[config.mk]
export PLATFORM = ihp-sg13g2
export DESIGN_NAME = seq_detect_prog
export DESIGN_NICKNAME = d
export VERILOG_FILES = /design/src/rtl/seq_detect_prog.sv
export SDC_FILE = /design/constraint.sdc
export NUM_CORES = 1
export LEC_CHECK = 0
export ABC_AREA = 1
export BUFFER_PORTS_ARGS = -buffer_cell sg13g2_buf_2
export CELL_PAD_IN_SITES_DETAIL_PLACEMENT = 1
export CELL_PAD_IN_SITES_GLOBAL_PLACEMENT = 1
export CORE_MARGIN = 25
export CORE_UTILIZATION = 45
export CTS_CLUSTER_DIAMETER = 100
export DETAILED_ROUTE_END_ITERATION = 6
export GPL_TIMING_DRIVEN = 0
export PLACE_DENSITY = 0.91
export SYNTH_ARGS = -nofsm -noshare
export SYNTH_HDL_FRONTEND = slang
export SYNTH_SLANG_ARGS = --single-unit
export TNS_END_PERCENT = 20
[constraint.sdc]
create_clock -name clk -period 2.1 [get_ports clk]
set_input_delay 0.42 -clock clk [delete_from_list [all_inputs] [get_ports clk]]
set_output_delay 0.42 -clock clk [all_outputs]
set_load 0.005 [all_outputs]
[src/rtl/seq_detect_prog.sv]
// seq_detect_prog: runtime-programmable serial sequence detector.
// Overlap/non-overlap selectable, with a saturating match counter.
module seq_detect_prog #(
  parameter int MAX_LEN = 16,
  parameter int LEN_W   = 5,
  parameter int CNT_W   = 8
) (
  input  logic               clk,
  input  logic               res,
  input  logic               x,
  input  logic               x_valid,
  input  logic               cfg_load,
  input  logic [MAX_LEN-1:0] cfg_pattern,
  input  logic [LEN_W-1:0]   cfg_len,
  input  logic               cfg_overlap,
  input  logic               cnt_clr,
  output logic               match,
  output logic [CNT_W-1:0]   match_cnt,
  output logic               armed,
  output logic               cfg_err
);

  typedef enum logic {
    IDLE = 1'b0,
    RUN  = 1'b1
  } state_e;

  localparam logic [LEN_W-1:0] LEN_MAX = LEN_W'(MAX_LEN);
  localparam logic [CNT_W-1:0] CNT_TOP = '1;

  state_e             state_q, state_d;
  logic [MAX_LEN-1:0] pat_q, pat_d;
  logic [LEN_W-1:0]   len_q, len_d;
  logic               ovl_q, ovl_d;
  logic [MAX_LEN-1:0] hist_q, hist_d;
  logic [LEN_W-1:0]   fill_q, fill_d;
  logic               match_q, match_d;
  logic [CNT_W-1:0]   cnt_q, cnt_d;
  logic               err_q, err_d;

  logic [MAX_LEN-1:0] hist_n;
  logic [LEN_W-1:0]   fill_n;
  logic [MAX_LEN-1:0] mask;
  logic               accept;
  logic               hit;
  logic               len_ok;

  always_comb begin
    for (int i = 0; i < MAX_LEN; i++) begin
      mask[i] = (LEN_W'(i) < len_q);
    end
  end

  assign hist_n = {hist_q[MAX_LEN-2:0], x};
  assign fill_n = (fill_q == LEN_MAX) ? fill_q : fill_q + 1'b1;
  assign accept = (state_q == RUN) && x_valid && !cfg_load;
  // pattern bits at or above len_q are masked out
  assign hit    = accept && (fill_n >= len_q) &&
                  (((hist_n ^ pat_q) & mask) == '0);
  assign len_ok = (cfg_len != '0) && (cfg_len <= LEN_MAX);

  always_comb begin
    state_d = state_q;
    pat_d   = pat_q;
    len_d   = len_q;
    ovl_d   = ovl_q;
    hist_d  = hist_q;
    fill_d  = fill_q;
    match_d = 1'b0;
    cnt_d   = cnt_q;
    err_d   = err_q;
    if (cfg_load) begin
      pat_d   = cfg_pattern;
      len_d   = cfg_len;
      ovl_d   = cfg_overlap;
      hist_d  = '0;
      fill_d  = '0;
      cnt_d   = '0;
      state_d = len_ok ? RUN : IDLE;
      err_d   = !len_ok;
    end else begin
      if (cnt_clr) cnt_d = '0;
      if (accept) begin
        hist_d = hist_n;
        fill_d = fill_n;
      end
      if (hit) begin
        match_d = 1'b1;
        if (cnt_clr)              cnt_d = CNT_W'(1);
        else if (cnt_q != CNT_TOP) cnt_d = cnt_q + 1'b1;
        if (!ovl_q) fill_d = '0;
      end
    end
  end

  always_ff @(posedge clk) begin
    if (res) begin
      state_q <= IDLE;
      pat_q   <= '0;
      len_q   <= '0;
      ovl_q   <= 1'b0;
      hist_q  <= '0;
      fill_q  <= '0;
      match_q <= 1'b0;
      cnt_q   <= '0;
      err_q   <= 1'b0;
    end else begin
      state_q <= state_d;
      pat_q   <= pat_d;
      len_q   <= len_d;
      ovl_q   <= ovl_d;
      hist_q  <= hist_d;
      fill_q  <= fill_d;
      match_q <= match_d;
      cnt_q   <= cnt_d;
      err_q   <= err_d;
    end
  end

  assign match     = match_q;
  assign match_cnt = cnt_q;
  assign armed     = (state_q == RUN);
  assign cfg_err   = err_q;

endmodule
## Word-level counts from Yosys, hierarchy flattened

Index checks and enable logic that the tools add are counted.

- $add $sub $neg: 2
- Order comparisons: 18
- Eq/ne operators: 2
- Multiplexer cells: 10
- Bitwise gates (word level): 2
- Reductions and logical operators: 10

Operator list:

| kind | count |
|---|---|
| less-than comparator 4 x 5 -> 1 bit (first input constant) | 8 |
| 2-to-1 mux 8 bit | 4 |
| less-than comparator 3 x 5 -> 1 bit (first input constant) | 4 |
| 2-to-1 mux 5 bit | 4 |
| AND 16 bit | 1 |
| logical NOT 16 bit | 1 |
| XOR 16 bit | 1 |
| less-than comparator 1 x 5 -> 1 bit (first input constant) | 2 |
| less-than comparator 2 x 5 -> 1 bit (first input constant) | 2 |
| adder 8 x 1 -> 8 bit (second input constant) | 1 |
| inequality test 8 bit (second input constant) | 1 |
| adder 5 x 1 -> 5 bit (second input constant) | 1 |
| == test 5 bit (second input constant) | 1 |
| >= comparator 5 bit | 1 |
| <= comparator 5 bit (second input constant) | 1 |
| logical AND 1 bit | 5 |
| nonzero test 5 bit | 1 |
| logical NOT 1 bit | 2 |
| 2-to-1 mux 1 bit | 2 |
| OR reduction 2 bit | 1 |

- Flip-flop bits (word level): 53
- Output and inout port bits: 11
- Word-level logic and storage cells: 53

## Logic depth before layout (Yosys ltp)

Gate-level depths: netlist of run 1.

- Word-level depth: 6
- Mapped depth: 15

## Least setup slack after synthesis of run 1

OpenSTA, ideal clock, no wires.

- Path type: input to register
- From: input port cfg_load
- To: register cnt_q[6], in the netlist match_cnt[6]
- Setup time: 0.124 ns
- Arrival time: 1.307 ns
- Setup slack: 0.669 ns
- Cell stages on the path: 13
- Cells stage by stage: buf_4 -> inv_4 -> nand3_1 -> a21oi_1 -> nand2_1 -> nor2_1 -> nand3_1 -> nor2_2 -> nand2_2 -> nor2b_2 -> nand2b_1 -> nor2_1 -> nor3_1

- Word-level cells in the longest chain between the ends: 5
- Elaborated cells between the ends (all ways): 6
- Those cells by class: 1 x mux; 5 x reduce/logical

Ends and longest elaborated chain:

| element | line | source |
|---|---|---|
| start, declared | 12 | `input logic cfg_load,` |
| logical NOT 1 bit | 56 | `assign accept = (state_q == RUN) && x_valid && !cfg_load;` |
| logical AND 1 bit | 56 |  |
| logical AND 1 bit (2 in a row) | 58 | `assign hit = accept && (fill_n >= len_q) &&` |
| 2-to-1 mux 8 bit | 87 | `if (hit) begin` |
| end signal, assigned | 115 | `cnt_q <= cnt_d;` |
| end, declared | 38 | `logic [CNT_W-1:0] cnt_q, cnt_d;` |

Parallel ways exist; a longest one is shown, timed or not.
A chain may end at the register's enable or synchronous reset.

## Worst setup path after layout of run 1

- From: input port cfg_load
- To: register hist_q[11]

- Word-level cells in the longest chain between the ends: 2
- Elaborated cells between the ends (all ways): 3
- Those cells by class: 3 x reduce/logical

Ends and longest elaborated chain:

| element | line | source |
|---|---|---|
| logical NOT 1 bit | 56 |  |
| logical AND 1 bit | 56 |  |
| end signal, assigned | 112 | `hist_q <= hist_d;` |
| end, declared | 35 | `logic [MAX_LEN-1:0] hist_q, hist_d;` |

Parallel ways exist; a longest one is shown, timed or not.

==> metrics, run 1 <==
result of the run completed; Fin Clk Skew 5.86 ps; number of cells on the worst reg-to-reg path 11; I/O pin count 39; required time at the worst-slack endpoint 2200 ps; initial detailed-routing violation count 138; residual overflow from global routing 0; CTS Buf Count 9; Fmax 0.571 GHz; total via count after detailed routing 2,518; Final GP Congestion 0.504; critical path start-end classification input pin to flop; number of max-fanout violations in the final report 0; final hold violation count 0; Sinks on Clock Net 53; final critical-path share of the clock period 83.4%; setup_tns 0 ps; sum of net half-perimeters after detailed placement 9070 µm; global-route usage over all layers 6.72%; total inserted antenna cells 0; Clock Root Buffer buf_4; net switching power 0.327 mW; Warnings, synthesis 1; critical path fanouts, max 8; worst slew margin relative to its limit 90.4%; initial antenna violation count 0; Critical Path End Type flop; Max Cap Viol 0; Post-CTS Hold Fix Bufs 0; worst-skew pair later-pin latency 240 ps; post-CTS clock slew at the launch and capture registers of the worst setup and hold paths 50 ps; post-CTS setup buffers 0; number of flip-flops and latches in the synthesized netlist 53; unrepaired setup endpoints after global routing no; detail-routed net length per standard cell 24.8 µm; Worst Setup Start Kind input pin; Tightest Pin Transition 239 ps; total length of routed wires 11,200 µm; worst min path class flop to flop; Power per Cell Area 326 mW/mm²; Net count, final 479; first-pass GRT wire length 18,000 µm; Clock Power Share 19.6%; worst-case vdd ir drop 5550 µV; TritonCTS clock tree built; utilization after layout 55.8%; Combinational Power Share 7.4%; Floorplan Core Area 0.0107 mm²; total of buffers placed on input and output ports 37; row count 27; synthesized cell area 0.00501 mm²; Arrival @ worst endpoint 1850 ps; final antenna-violating net count 0; Final Critical Period 1750 ps; drt pass-1 iters 4; vias per cell 5.57; number of distinct standard cells referenced by the synthesized netlist 23; sequential element share of the synthesized area 51.8%; vertical die dimension 155 µm; area grow syn2layout 18.9%; count of mapped cells out of synthesis 339; share of cells above drive strength 1 11.9%; count of inserted tapcells 0; static power due to leakage 266 nW; number of max-slew violations in the final report 0; Post-CTS Resized 0; number of remaining DRC errors 0; largest net degree at the start of global routing 9; H-tree levels 3; proportion of total power due to net switching 16.9%; Max Root-Sink Buffers 2; vias in the first global route 2,731; mean cell area of the mapped netlist 14.8 µm²; Flop pwr share 73.0%; hold-critical path depth 2; internal power contribution 1.61 mW; Setup Viol. Count Final 0; starting utilization of the core area 46.9%; horizontal die dimension 155 µm; total die area 0.0242 mm²
## placed cells by master, fill, tap and decap left out
cell type / n
inv_4: 1
nand2_2: 2
xor2_1: 13
a221oi_1: 5
o21ai_1: 42
nor2_1: 18
nand3_1: 12
buf_2: 37
nand2_1: 65
buf_4: 10
nand2b_1: 7
nor2_2: 3
inv_1: 51
nand4_1: 2
nor2b_1: 2
dfrbpq_1: 53
nor3_1: 3
a21oi_1: 43
a22oi_1: 1
buf_1: 21
a21o_1: 1
nor2b_2: 1
xnor2_1: 6
tiehi: 53
## routing by layer
layer / GRT usage (%) / wire [µm]
Metal2: 18.8 / 6420
Metal3: 9.11 / 4330
Metal4: 0.114 / 434
Metal5: 0 / 24
## registers in the layout, summed over array words and instances (netlist names)
signal,cells
match_cnt,8
len_q,5
pat_q,16
armed,1
hist_q,15
cfg_err,1
ovl_q,1
match,1
fill_q,5
## power by group through the flow
stage | Sequential [mW] | Clock [mW] | Combinational (mW)
2_1_floorplan | 1.43 | 0 | 0.0869
3_5_place_dp | 1.43 | 0 | 0.139
6_report | 1.41 | 0.381 | 0.143
4_1_cts | 1.41 | 0.394 | 0.141
5_1_grt | 1.41 | 0.433 | 0.163
3_3_place_gp | 1.43 | 0 | 0.125
## Yosys cell counts
master	number	area [µm²]
nand2_1	65	472
dfrbpq_1	53	2600
inv_1	48	261
a21oi_1	43	390
o21ai_1	42	381
nor2_1	18	131
xor2_1	13	189
nand3_1	12	109
buf_1	9	65.3
nand2b_1	7	63.5
xnor2_1	6	87.1
a221oi_1	5	72.6
nor2_2	3	32.7
nor3_1	3	27.2
nand2_2	2	21.8
nand4_1	2	21.8
nor2b_1	2	18.1
a21o_1	1	12.7
a22oi_1	1	10.8
buf_4	1	14.5
inv_4	1	10.9
nor2b_2	1	12.7
tiehi	1	7.26
## metrics by stage
step | setup slack (ps) | cells | cell area [µm²] | hold slack (ps) | power (mW)
floorplan | 669 | 391 | 5390 | 278 | 1.52
global placement | 459 | 428 | 5720 | 294 | 1.56
detailed placement | 183 | 440 | 5810 | 300 | 1.57
CTS | 409 | 452 | 5950 | 300 | 1.95
global route | 267 | 452 | 5950 | 279 | 2.01
finish | 348 | 452 | 5950 | 312 | 1.94
## cell type report
cell class	instances	area, µm²
buffer	10	79.8
clock buffer	9	131
clock inverter	3	16.3
fill	793	4720
inverter	49	272
multi-input combinational	226	2050
sequential	53	2600
tie	53	385
timing repair buffer	49	423
## worst max-delay path, cell delays in order
cell	delay, ps
buf_4	60
buf_1	160
inv_4	60
nand3_1	130
buf_1	130
buf_1	170
inv_1	120
buf_1	130
buf_1	240
o21ai_1	130
a21oi_1	90
## kinds of logic (layout without fill, tap and decap cells)
group                  after synthesis  in the layout  share of synthesized area, %
other                                1             53                         0.145
flip-flops                          53             53                          51.8
buffers and inverters               59            120                          7.03
AO/OA/AOI/OAI                       92             92                          17.3
AND/OR/NAND/NOR                    115            115                          18.2
XOR/XNOR                            19             19                          5.51
## worst paths after layout
kind                      from      endpoint  slack (ps)
setup / recovery      cfg_load    hist_q[11]         350
hold / removal    match_cnt[7]  match_cnt[7]         310
setup reg to reg      len_q[4]  match_cnt[6]         550
hold reg to reg   match_cnt[7]  match_cnt[7]         310
(Power assumes the default switching activity.)
==> inputs of run 2 (changes only) <==
--- a/config.mk
+++ b/config.mk
@@ -10,11 +10,11 @@
 export CELL_PAD_IN_SITES_DETAIL_PLACEMENT = 1
 export CELL_PAD_IN_SITES_GLOBAL_PLACEMENT = 1
 export CORE_MARGIN = 25
-export CORE_UTILIZATION = 45
+export CORE_UTILIZATION = 41
 export CTS_CLUSTER_DIAMETER = 100
 export DETAILED_ROUTE_END_ITERATION = 6
 export GPL_TIMING_DRIVEN = 0
-export PLACE_DENSITY = 0.91
+export PLACE_DENSITY = 0.88
 export SYNTH_ARGS = -nofsm -noshare
 export SYNTH_HDL_FRONTEND = slang
 export SYNTH_SLANG_ARGS = --single-unit
==> constraint.sdc (replaced) <==
create_clock -name clk -period 1.6 [get_ports clk]
set_input_delay 0.32 -clock clk [delete_from_list [all_inputs] [get_ports clk]]
set_output_delay 0.32 -clock clk [all_outputs]
set_load 0.005 [all_outputs]
==> run 2 against run 1 <==
First-iteration DRC count fell by 33%. Utilization decreased by 3.7 points. Non-clock buffer count up 8. Register-to-register slack got worse by 440 ps. Critical path depth grew 2. Highest routed layer is now Metal4. Sequential share of layout area down 0.57 points.
==> metrics, run 2 (synthesized netlist as in run 1, its figures left out) <==
top library cells by usage in the layout, fill and taps aside 61 x nand2_1, 53 x tiehi, 50 x inv_1, 49 x dfrbpq_1, 43 x a21oi_1; number of max-slew violations in the final report 0; DP Area 0.00581 mm²; first-pass GRT wire length 17,400 µm; proportion of total power due to net switching 17.0%; total die area 0.0258 mm²; residual overflow from global routing 0; total inserted antenna cells 0; net switching power 0.434 mW; internal power contribution 2.12 mW; TritonCTS clock tree built; Fin Clk Skew 5.11 ps; share of cells above drive strength 1 14.6%; Combinational Power Share 7.4%; final hold violation count 0; Critical Path End Type flop; Clock Root Buffer buf_4; vias in the first global route 2,609; sum of net half-perimeters after detailed placement 8860 µm; worst min path class input pin to flop; flip-flop count of the largest register after layout 16; Flop pwr share 72.8%; utilization after layout 52.0%; Power per Cell Area 422 mW/mm²; critical path start-end classification flop to flop; total via count after detailed routing 2,464; critical path fanouts, max 8; total of buffers placed on input and output ports 37; vias per cell 5.36; Setup Viol. Count Final 0; initial antenna violation count 0; detail-routed net length per standard cell 24.0 µm; CTS Buf Count 9; Clock Power Share 19.8%; Net count, final 487; finished layout cell area 0.00605 mm²; count of inserted tapcells 0; required time at the worst-slack endpoint 1690 ps; Min Hold Slack 223 ps; number of remaining DRC errors 0; initial detailed-routing violation count 93; Tightest Pin Transition 243 ps; Seq. cell area 0.00260 mm²; largest net degree at the start of global routing 9; Fmax 0.671 GHz; global-route usage over all layers 5.96%; Arrival @ worst endpoint 1580 ps; Worst Setup Start Kind flop; total length of routed wires 11,100 µm; layout filler cell count 860; worst slew margin relative to its limit 90.3%; Max Root-Sink Buffers 2; row count 28; post-CTS clock slew at the launch and capture registers of the worst setup and hold paths 50 ps; worst hold path startpoint res; Sinks on Clock Net 53; Max Cap Viol 0; Post-CTS Hold Fix Bufs 0; end of the worst register-to-register path match_cnt[3]; drt pass-1 iters 4; H-tree levels 3; Final GP Congestion 0.508; hold-critical path depth 2; final antenna-violating net count 0; Floorplan Core Area 0.0116 mm²; starting utilization of the core area 43.0%; Final Critical Period 1490 ps; horizontal die dimension 161 µm; area grow syn2layout 20.8%; result of the run completed; FF-to-FF setup slack 110 ps; setup_tns 0 ps; Multi-input gate area 0.00208 mm²; top register by number of flip-flops pat_q; static power due to leakage 319 nW; most common cell after layout, fill and taps aside nand2_1; I/O pin count 39; number of max-fanout violations in the final report 0; critical register-to-register path startpoint len_q[4]; number of cells on the worst reg-to-reg path 13; worst-case vdd ir drop 4590 µV; final critical-path share of the clock period 93.1%; Hold Path End armed; worst-skew pair later-pin latency 240 ps; vertical die dimension 161 µm
run 2: cell count changes in the layout (fill, tap and decap cells not counted), sizes merged:
cell / change
buf: +8
run 2: layout make-up:
type,instances,area share [%]
clock inverters,3,0.270
multi-input cells,226,34.3
repair buffers,57,8.01
flip-flops and latches,53,43.0
clock buffers,9,2.16
plain buffers,10,1.32
inverters,49,4.53
tie cells,53,6.36
run 2: worst max-delay path, stage by stage, from the launching register on:
cell and delay (ps):
dfrbpq_2 220, nor2_2 140, nand2_1 80, a21oi_1 100, nand2_1 60, nor2_1 70, nand3_1 110, nor2_2 90
nand2_2 110, inv_1 80, nand2_1 90, nand2_1 50, nand2b_1 60, a21oi_1 90
run 2: how the worst max path moves through the flow:
stage                     startpoint      endpoint  slack [ps]
after CTS                  fill_q[1]  match_cnt[3]           3
after floorplan             cfg_load  match_cnt[6]         270
final                       len_q[4]  match_cnt[3]         110
after global routing        len_q[3]  match_cnt[3]         -60
after detailed placement    cfg_load     fill_q[3]        -180
after global placement      cfg_load  match_cnt[6]          10
run 2: routing by layer:
metal / global-route usage [%] / wire (µm) / vias to the layer above
Metal5: 0 / 0 / -
Metal4: 0.0695 / 304 / 0
Metal3: 8.28 / 4270 / 52
Metal2: 16.4 / 6480 / 1086
Metal1: - / - / 1326
run 2: repair_timing:
item                                    4_1_cts  5_1_grt
setup buffers                                 0        8
gates resized for setup                       0       13
endpoints found under the setup margin        0       18
run 2: per-stage QoR:
step	setup WS [ps]	std cells	power, mW
floorplan	269	391	1.99
global placement	14.1	428	2.05
detailed placement	-179	440	2.06
CTS	2.62	452	2.56
global route	-61.7	460	2.64
finish	110	460	2.55
run 2: power by group through the flow:
stage,sequential [mW],combinational (mW),clock (mW)
final,1.86,0.189,0.505
after CTS,1.86,0.180,0.519
after global routing,1.86,0.216,0.567
after detailed placement,1.88,0.179,0
after floorplan,1.87,0.114,0
after global placement,1.88,0.165,0
==> inputs of run 3 (changes only) <==
--- a/config.mk
+++ b/config.mk
@@ -5,12 +5,11 @@
 export SDC_FILE = /design/constraint.sdc
 export NUM_CORES = 1
 export LEC_CHECK = 0
-export ABC_AREA = 1
 export BUFFER_PORTS_ARGS = -buffer_cell sg13g2_buf_2
 export CELL_PAD_IN_SITES_DETAIL_PLACEMENT = 1
 export CELL_PAD_IN_SITES_GLOBAL_PLACEMENT = 1
 export CORE_MARGIN = 25
-export CORE_UTILIZATION = 41
+export CORE_UTILIZATION = 42
 export CTS_CLUSTER_DIAMETER = 100
 export DETAILED_ROUTE_END_ITERATION = 6
 export GPL_TIMING_DRIVEN = 0
==> run 3 against run 2 <==
The flow now finishes with violations (negative setup slack). Critical path depth grew 1. Register-to-register slack worse by 120 ps. First-iteration DRC count increased by 26%. Clock skew is 6.8 ps higher. Clock power is 2% higher. Sequential power about the same. Final area up 7.5%. Cell count up 1.5%. Area after synthesis is 5.6% higher. Worst hold slack improved by 28 ps. Synthesized cell count is 1.2% lower.
==> metrics, run 3 <==
worst min path class input pin to flop; critical path fanouts, max 8; crit-path max cell delay 220 ps; Final Critical Period 1610 ps; Clock Power Share 20.2%; Commonest cells post-synth 61 x nand2_1, 57 x a21oi_1, 53 x dfrbpq_1, 26 x nand2b_1, 15 x o21ai_1; count of inserted tapcells 0; Max Cap Viol 0; total inserted antenna cells 0; most common cell after layout, fill and taps aside nand2_1; Seq. cell area 0.00260 mm²; starting utilization of the core area 43.3%; buffers plus inverters on the worst setup path 6; sum of net half-perimeters after detailed placement 8830 µm; unrepaired setup endpoints after global routing yes; post-route worst setup slack -10.9 ps; Setup Viol. Count Final 2; top library cells by usage in the layout, fill and taps aside 60 x nand2_1, 57 x a21oi_1, 53 x tiehi, 49 x dfrbpq_1, 40 x buf_2; post-CTS clock slew at the launch and capture registers of the worst setup and hold paths 60 ps; Warnings, synthesis 1; Floorplan Core Area 0.0122 mm²; failing checks negative setup slack; number of remaining DRC errors 0; Net count, final 494; I/O pin count 39; TritonCTS clock tree built; DRT Metal2 WL 5950 µm; vertical die dimension 162 µm; total via count after detailed routing 2,601; most area-hungry cell type in the Yosys netlist dfrbpq_1; result of the run complete, but fails checks; WL Metal4 321 µm; Clock Root Buffer buf_4; most common cell in the synthesized netlist nand2_1; proportion of total power due to net switching 16.6%; required time at the worst-slack endpoint 1730 ps; finished layout cell area 0.00650 mm²; Flop pwr share 72.2%; Tightest Pin Transition 188 ps; mean cell area of the mapped netlist 15.8 µm²; worst-skew pair later-pin latency 250 ps; Post-CTS Hold Fix Bufs 0; Area contributors post-synth dfrbpq_1 49%, a21oi_1 9.8%, nand2_1 8.4%, nand2b_1 4.5%, xnor2_1 3.8%; Metal3 WL post-DR 5050 µm; final hold violation count 0; worst-case vdd ir drop 3950 µV; DP Area 0.00613 mm²; horizontal die dimension 162 µm; layout filler cell count 901; static power due to leakage 331 nW; drt pass-1 iters 4; CTS Buf Count 9; first-pass GRT wire length 18,400 µm; Sinks on Clock Net 53; end of the worst register-to-register path match_cnt[5]; Combinational Power Share 7.5%; row count 29; number of max-slew violations in the final report 0; sequential element share of the synthesized area 49.1%; Worst Setup Start Kind flop; total die area 0.0263 mm²; synthesized cell area 0.00529 mm²; Multi-input gate area 0.00243 mm²; number of distinct standard cells referenced by the synthesized netlist 32; final critical-path share of the clock period 101%; critical path start-end classification flop to flop; critical path depth in cells 14; source of the critical timing path fill_q[1]; most used flip-flop cell after synthesis dfrbpq_1; critical register-to-register path startpoint fill_q[1]; dominant delay contributor by cell family on the critical path buffers and inverters; Fin Clk Skew 11.9 ps; Fmax 0.621 GHz; Final GP Congestion 0.521; initial antenna violation count 0; H-tree levels 3; share of cells above drive strength 1 17.1%; flip-flop count of the largest register after layout 16; Critical Path Most Common Cell buf_1; Critical-path top delay cell dfrbpq_2; number of flip-flops and latches in the synthesized netlist 53; top register by number of flip-flops pat_q; number of cells on the worst reg-to-reg path 14; net switching power 0.422 mW; final antenna-violating net count 0; FF-to-FF setup slack -10 ps; count of mapped cells out of synthesis 335; worst slew margin relative to its limit 92.5%; Max Root-Sink Buffers 2; vias per cell 5.57; Min Hold Slack 251 ps; total length of routed wires 11,300 µm; vias in the first global route 2,849; end point of the critical path match_cnt[5]; Critical Path End Type flop; portion of synthesized cell area occupied by the leading cell type 49.1%; largest net degree at the start of global routing 9; Power per Cell Area 391 mW/mm²; area grow syn2layout 23.0%; Arrival @ worst endpoint 1740 ps; Critical Path, Cell by Cell buf_16, nand3_1, buf_1, buf_1, nor2_1, o21ai_1, o21ai_1, buf_1, nand2_2, a21oi_2, buf_8, buf_16, nand4_1, a21oi_1; detail-routed net length per standard cell 24.2 µm; number of max-fanout violations in the final report 0; residual overflow from global routing 0; total of buffers placed on input and output ports 37; initial detailed-routing violation count 117; global-route usage over all layers 6.19%; internal power contribution 2.12 mW
## run 3: metrics by stage
| step | std cells | setup WS, ps | util [%] | total power [mW] | setup TNS [ps] |
|---|---|---|---|---|---|
| detailed placement | 442 | -395 | 50.2 | 2.04 | -3630 |
| finish | 467 | -10.9 | 53.3 | 2.54 | -11.5 |
| floorplan | 387 | 188 | - | 1.97 | 0 |
| CTS | 462 | 3.23 | 52.6 | 2.56 | 0 |
| global route | 467 | -175 | 53.3 | 2.64 | -1680 |
| global placement | 424 | -172 | 49.2 | 2.02 | -1360 |
## run 3: how the worst min path moves through the flow
stage	endpoint	start	cells past startpoint
2_1_floorplan	match_cnt[7]	match_cnt[7]	2
3_3_place_gp	match_cnt[2]	match_cnt[2]	2
3_5_place_dp	match_cnt[2]	match_cnt[2]	2
4_1_cts	pat_q[5]	cfg_pattern[5]	3
5_1_grt	len_q[2]	cfg_len[2]	3
6_report	pat_q[5]	cfg_pattern[5]	3
## run 3: kinds of logic (layout without fill, tap and decap cells)
group / Yosys count / count (layout) / share of synthesized area, %
AOI/OAI and AO/OA: 81 / 81 / 14.7
xor gates and xnor gates: 22 / 22 / 6.04
buffers and inverters: 29 / 109 / 5.39
DFF: 53 / 53 / 49.1
other: 1 / 53 / 0.137
and+or+nand+nor: 149 / 149 / 24.6
## run 3: power groups by stage
stage	Sequential [mW]	Combinational, mW	Clock [mW]
6_report	1.84	0.191	0.514
3_5_place_dp	1.86	0.174	0
4_1_cts	1.84	0.185	0.537
3_3_place_gp	1.86	0.161	0
5_1_grt	1.84	0.215	0.592
2_1_floorplan	1.86	0.112	0
## run 3: cell type report
type	count	share of cell area, %
sequential	53	40.0
multi-input combinational	252	37.4
timing repair buffer	71	11.2
tie	53	5.91
buffer	17	2.54
clock buffer	9	2.01
inverter	9	0.753
clock inverter	3	0.251
## run 3: worst register-to-register path: stages, from the launching register on
cell and delay, ps:
dfrbpq_2 220, buf_16 80, nand3_1 130, buf_1 100, buf_1 70, nor2_1 60, o21ai_1 70, o21ai_1 70
buf_1 120, nand2_2 70, a21oi_2 140, buf_8 120, buf_16 70, nand4_1 90, a21oi_1 90
## run 3: repair_timing
action                     CTS  global route
setup buffers               11             6
hold endpoints to repair     0             0
setup endpoints to repair   14            14
resized for setup           25             6
pin swaps                   13            12
## run 3: per-layer routing
layer	vias up	part of all wire (%)	global-route usage, %
Metal1	1374	-	-
Metal2	1171	53	15.8
Metal3	56	45	9.47
Metal4	0	2.8	0.225
Metal5	-	0	0
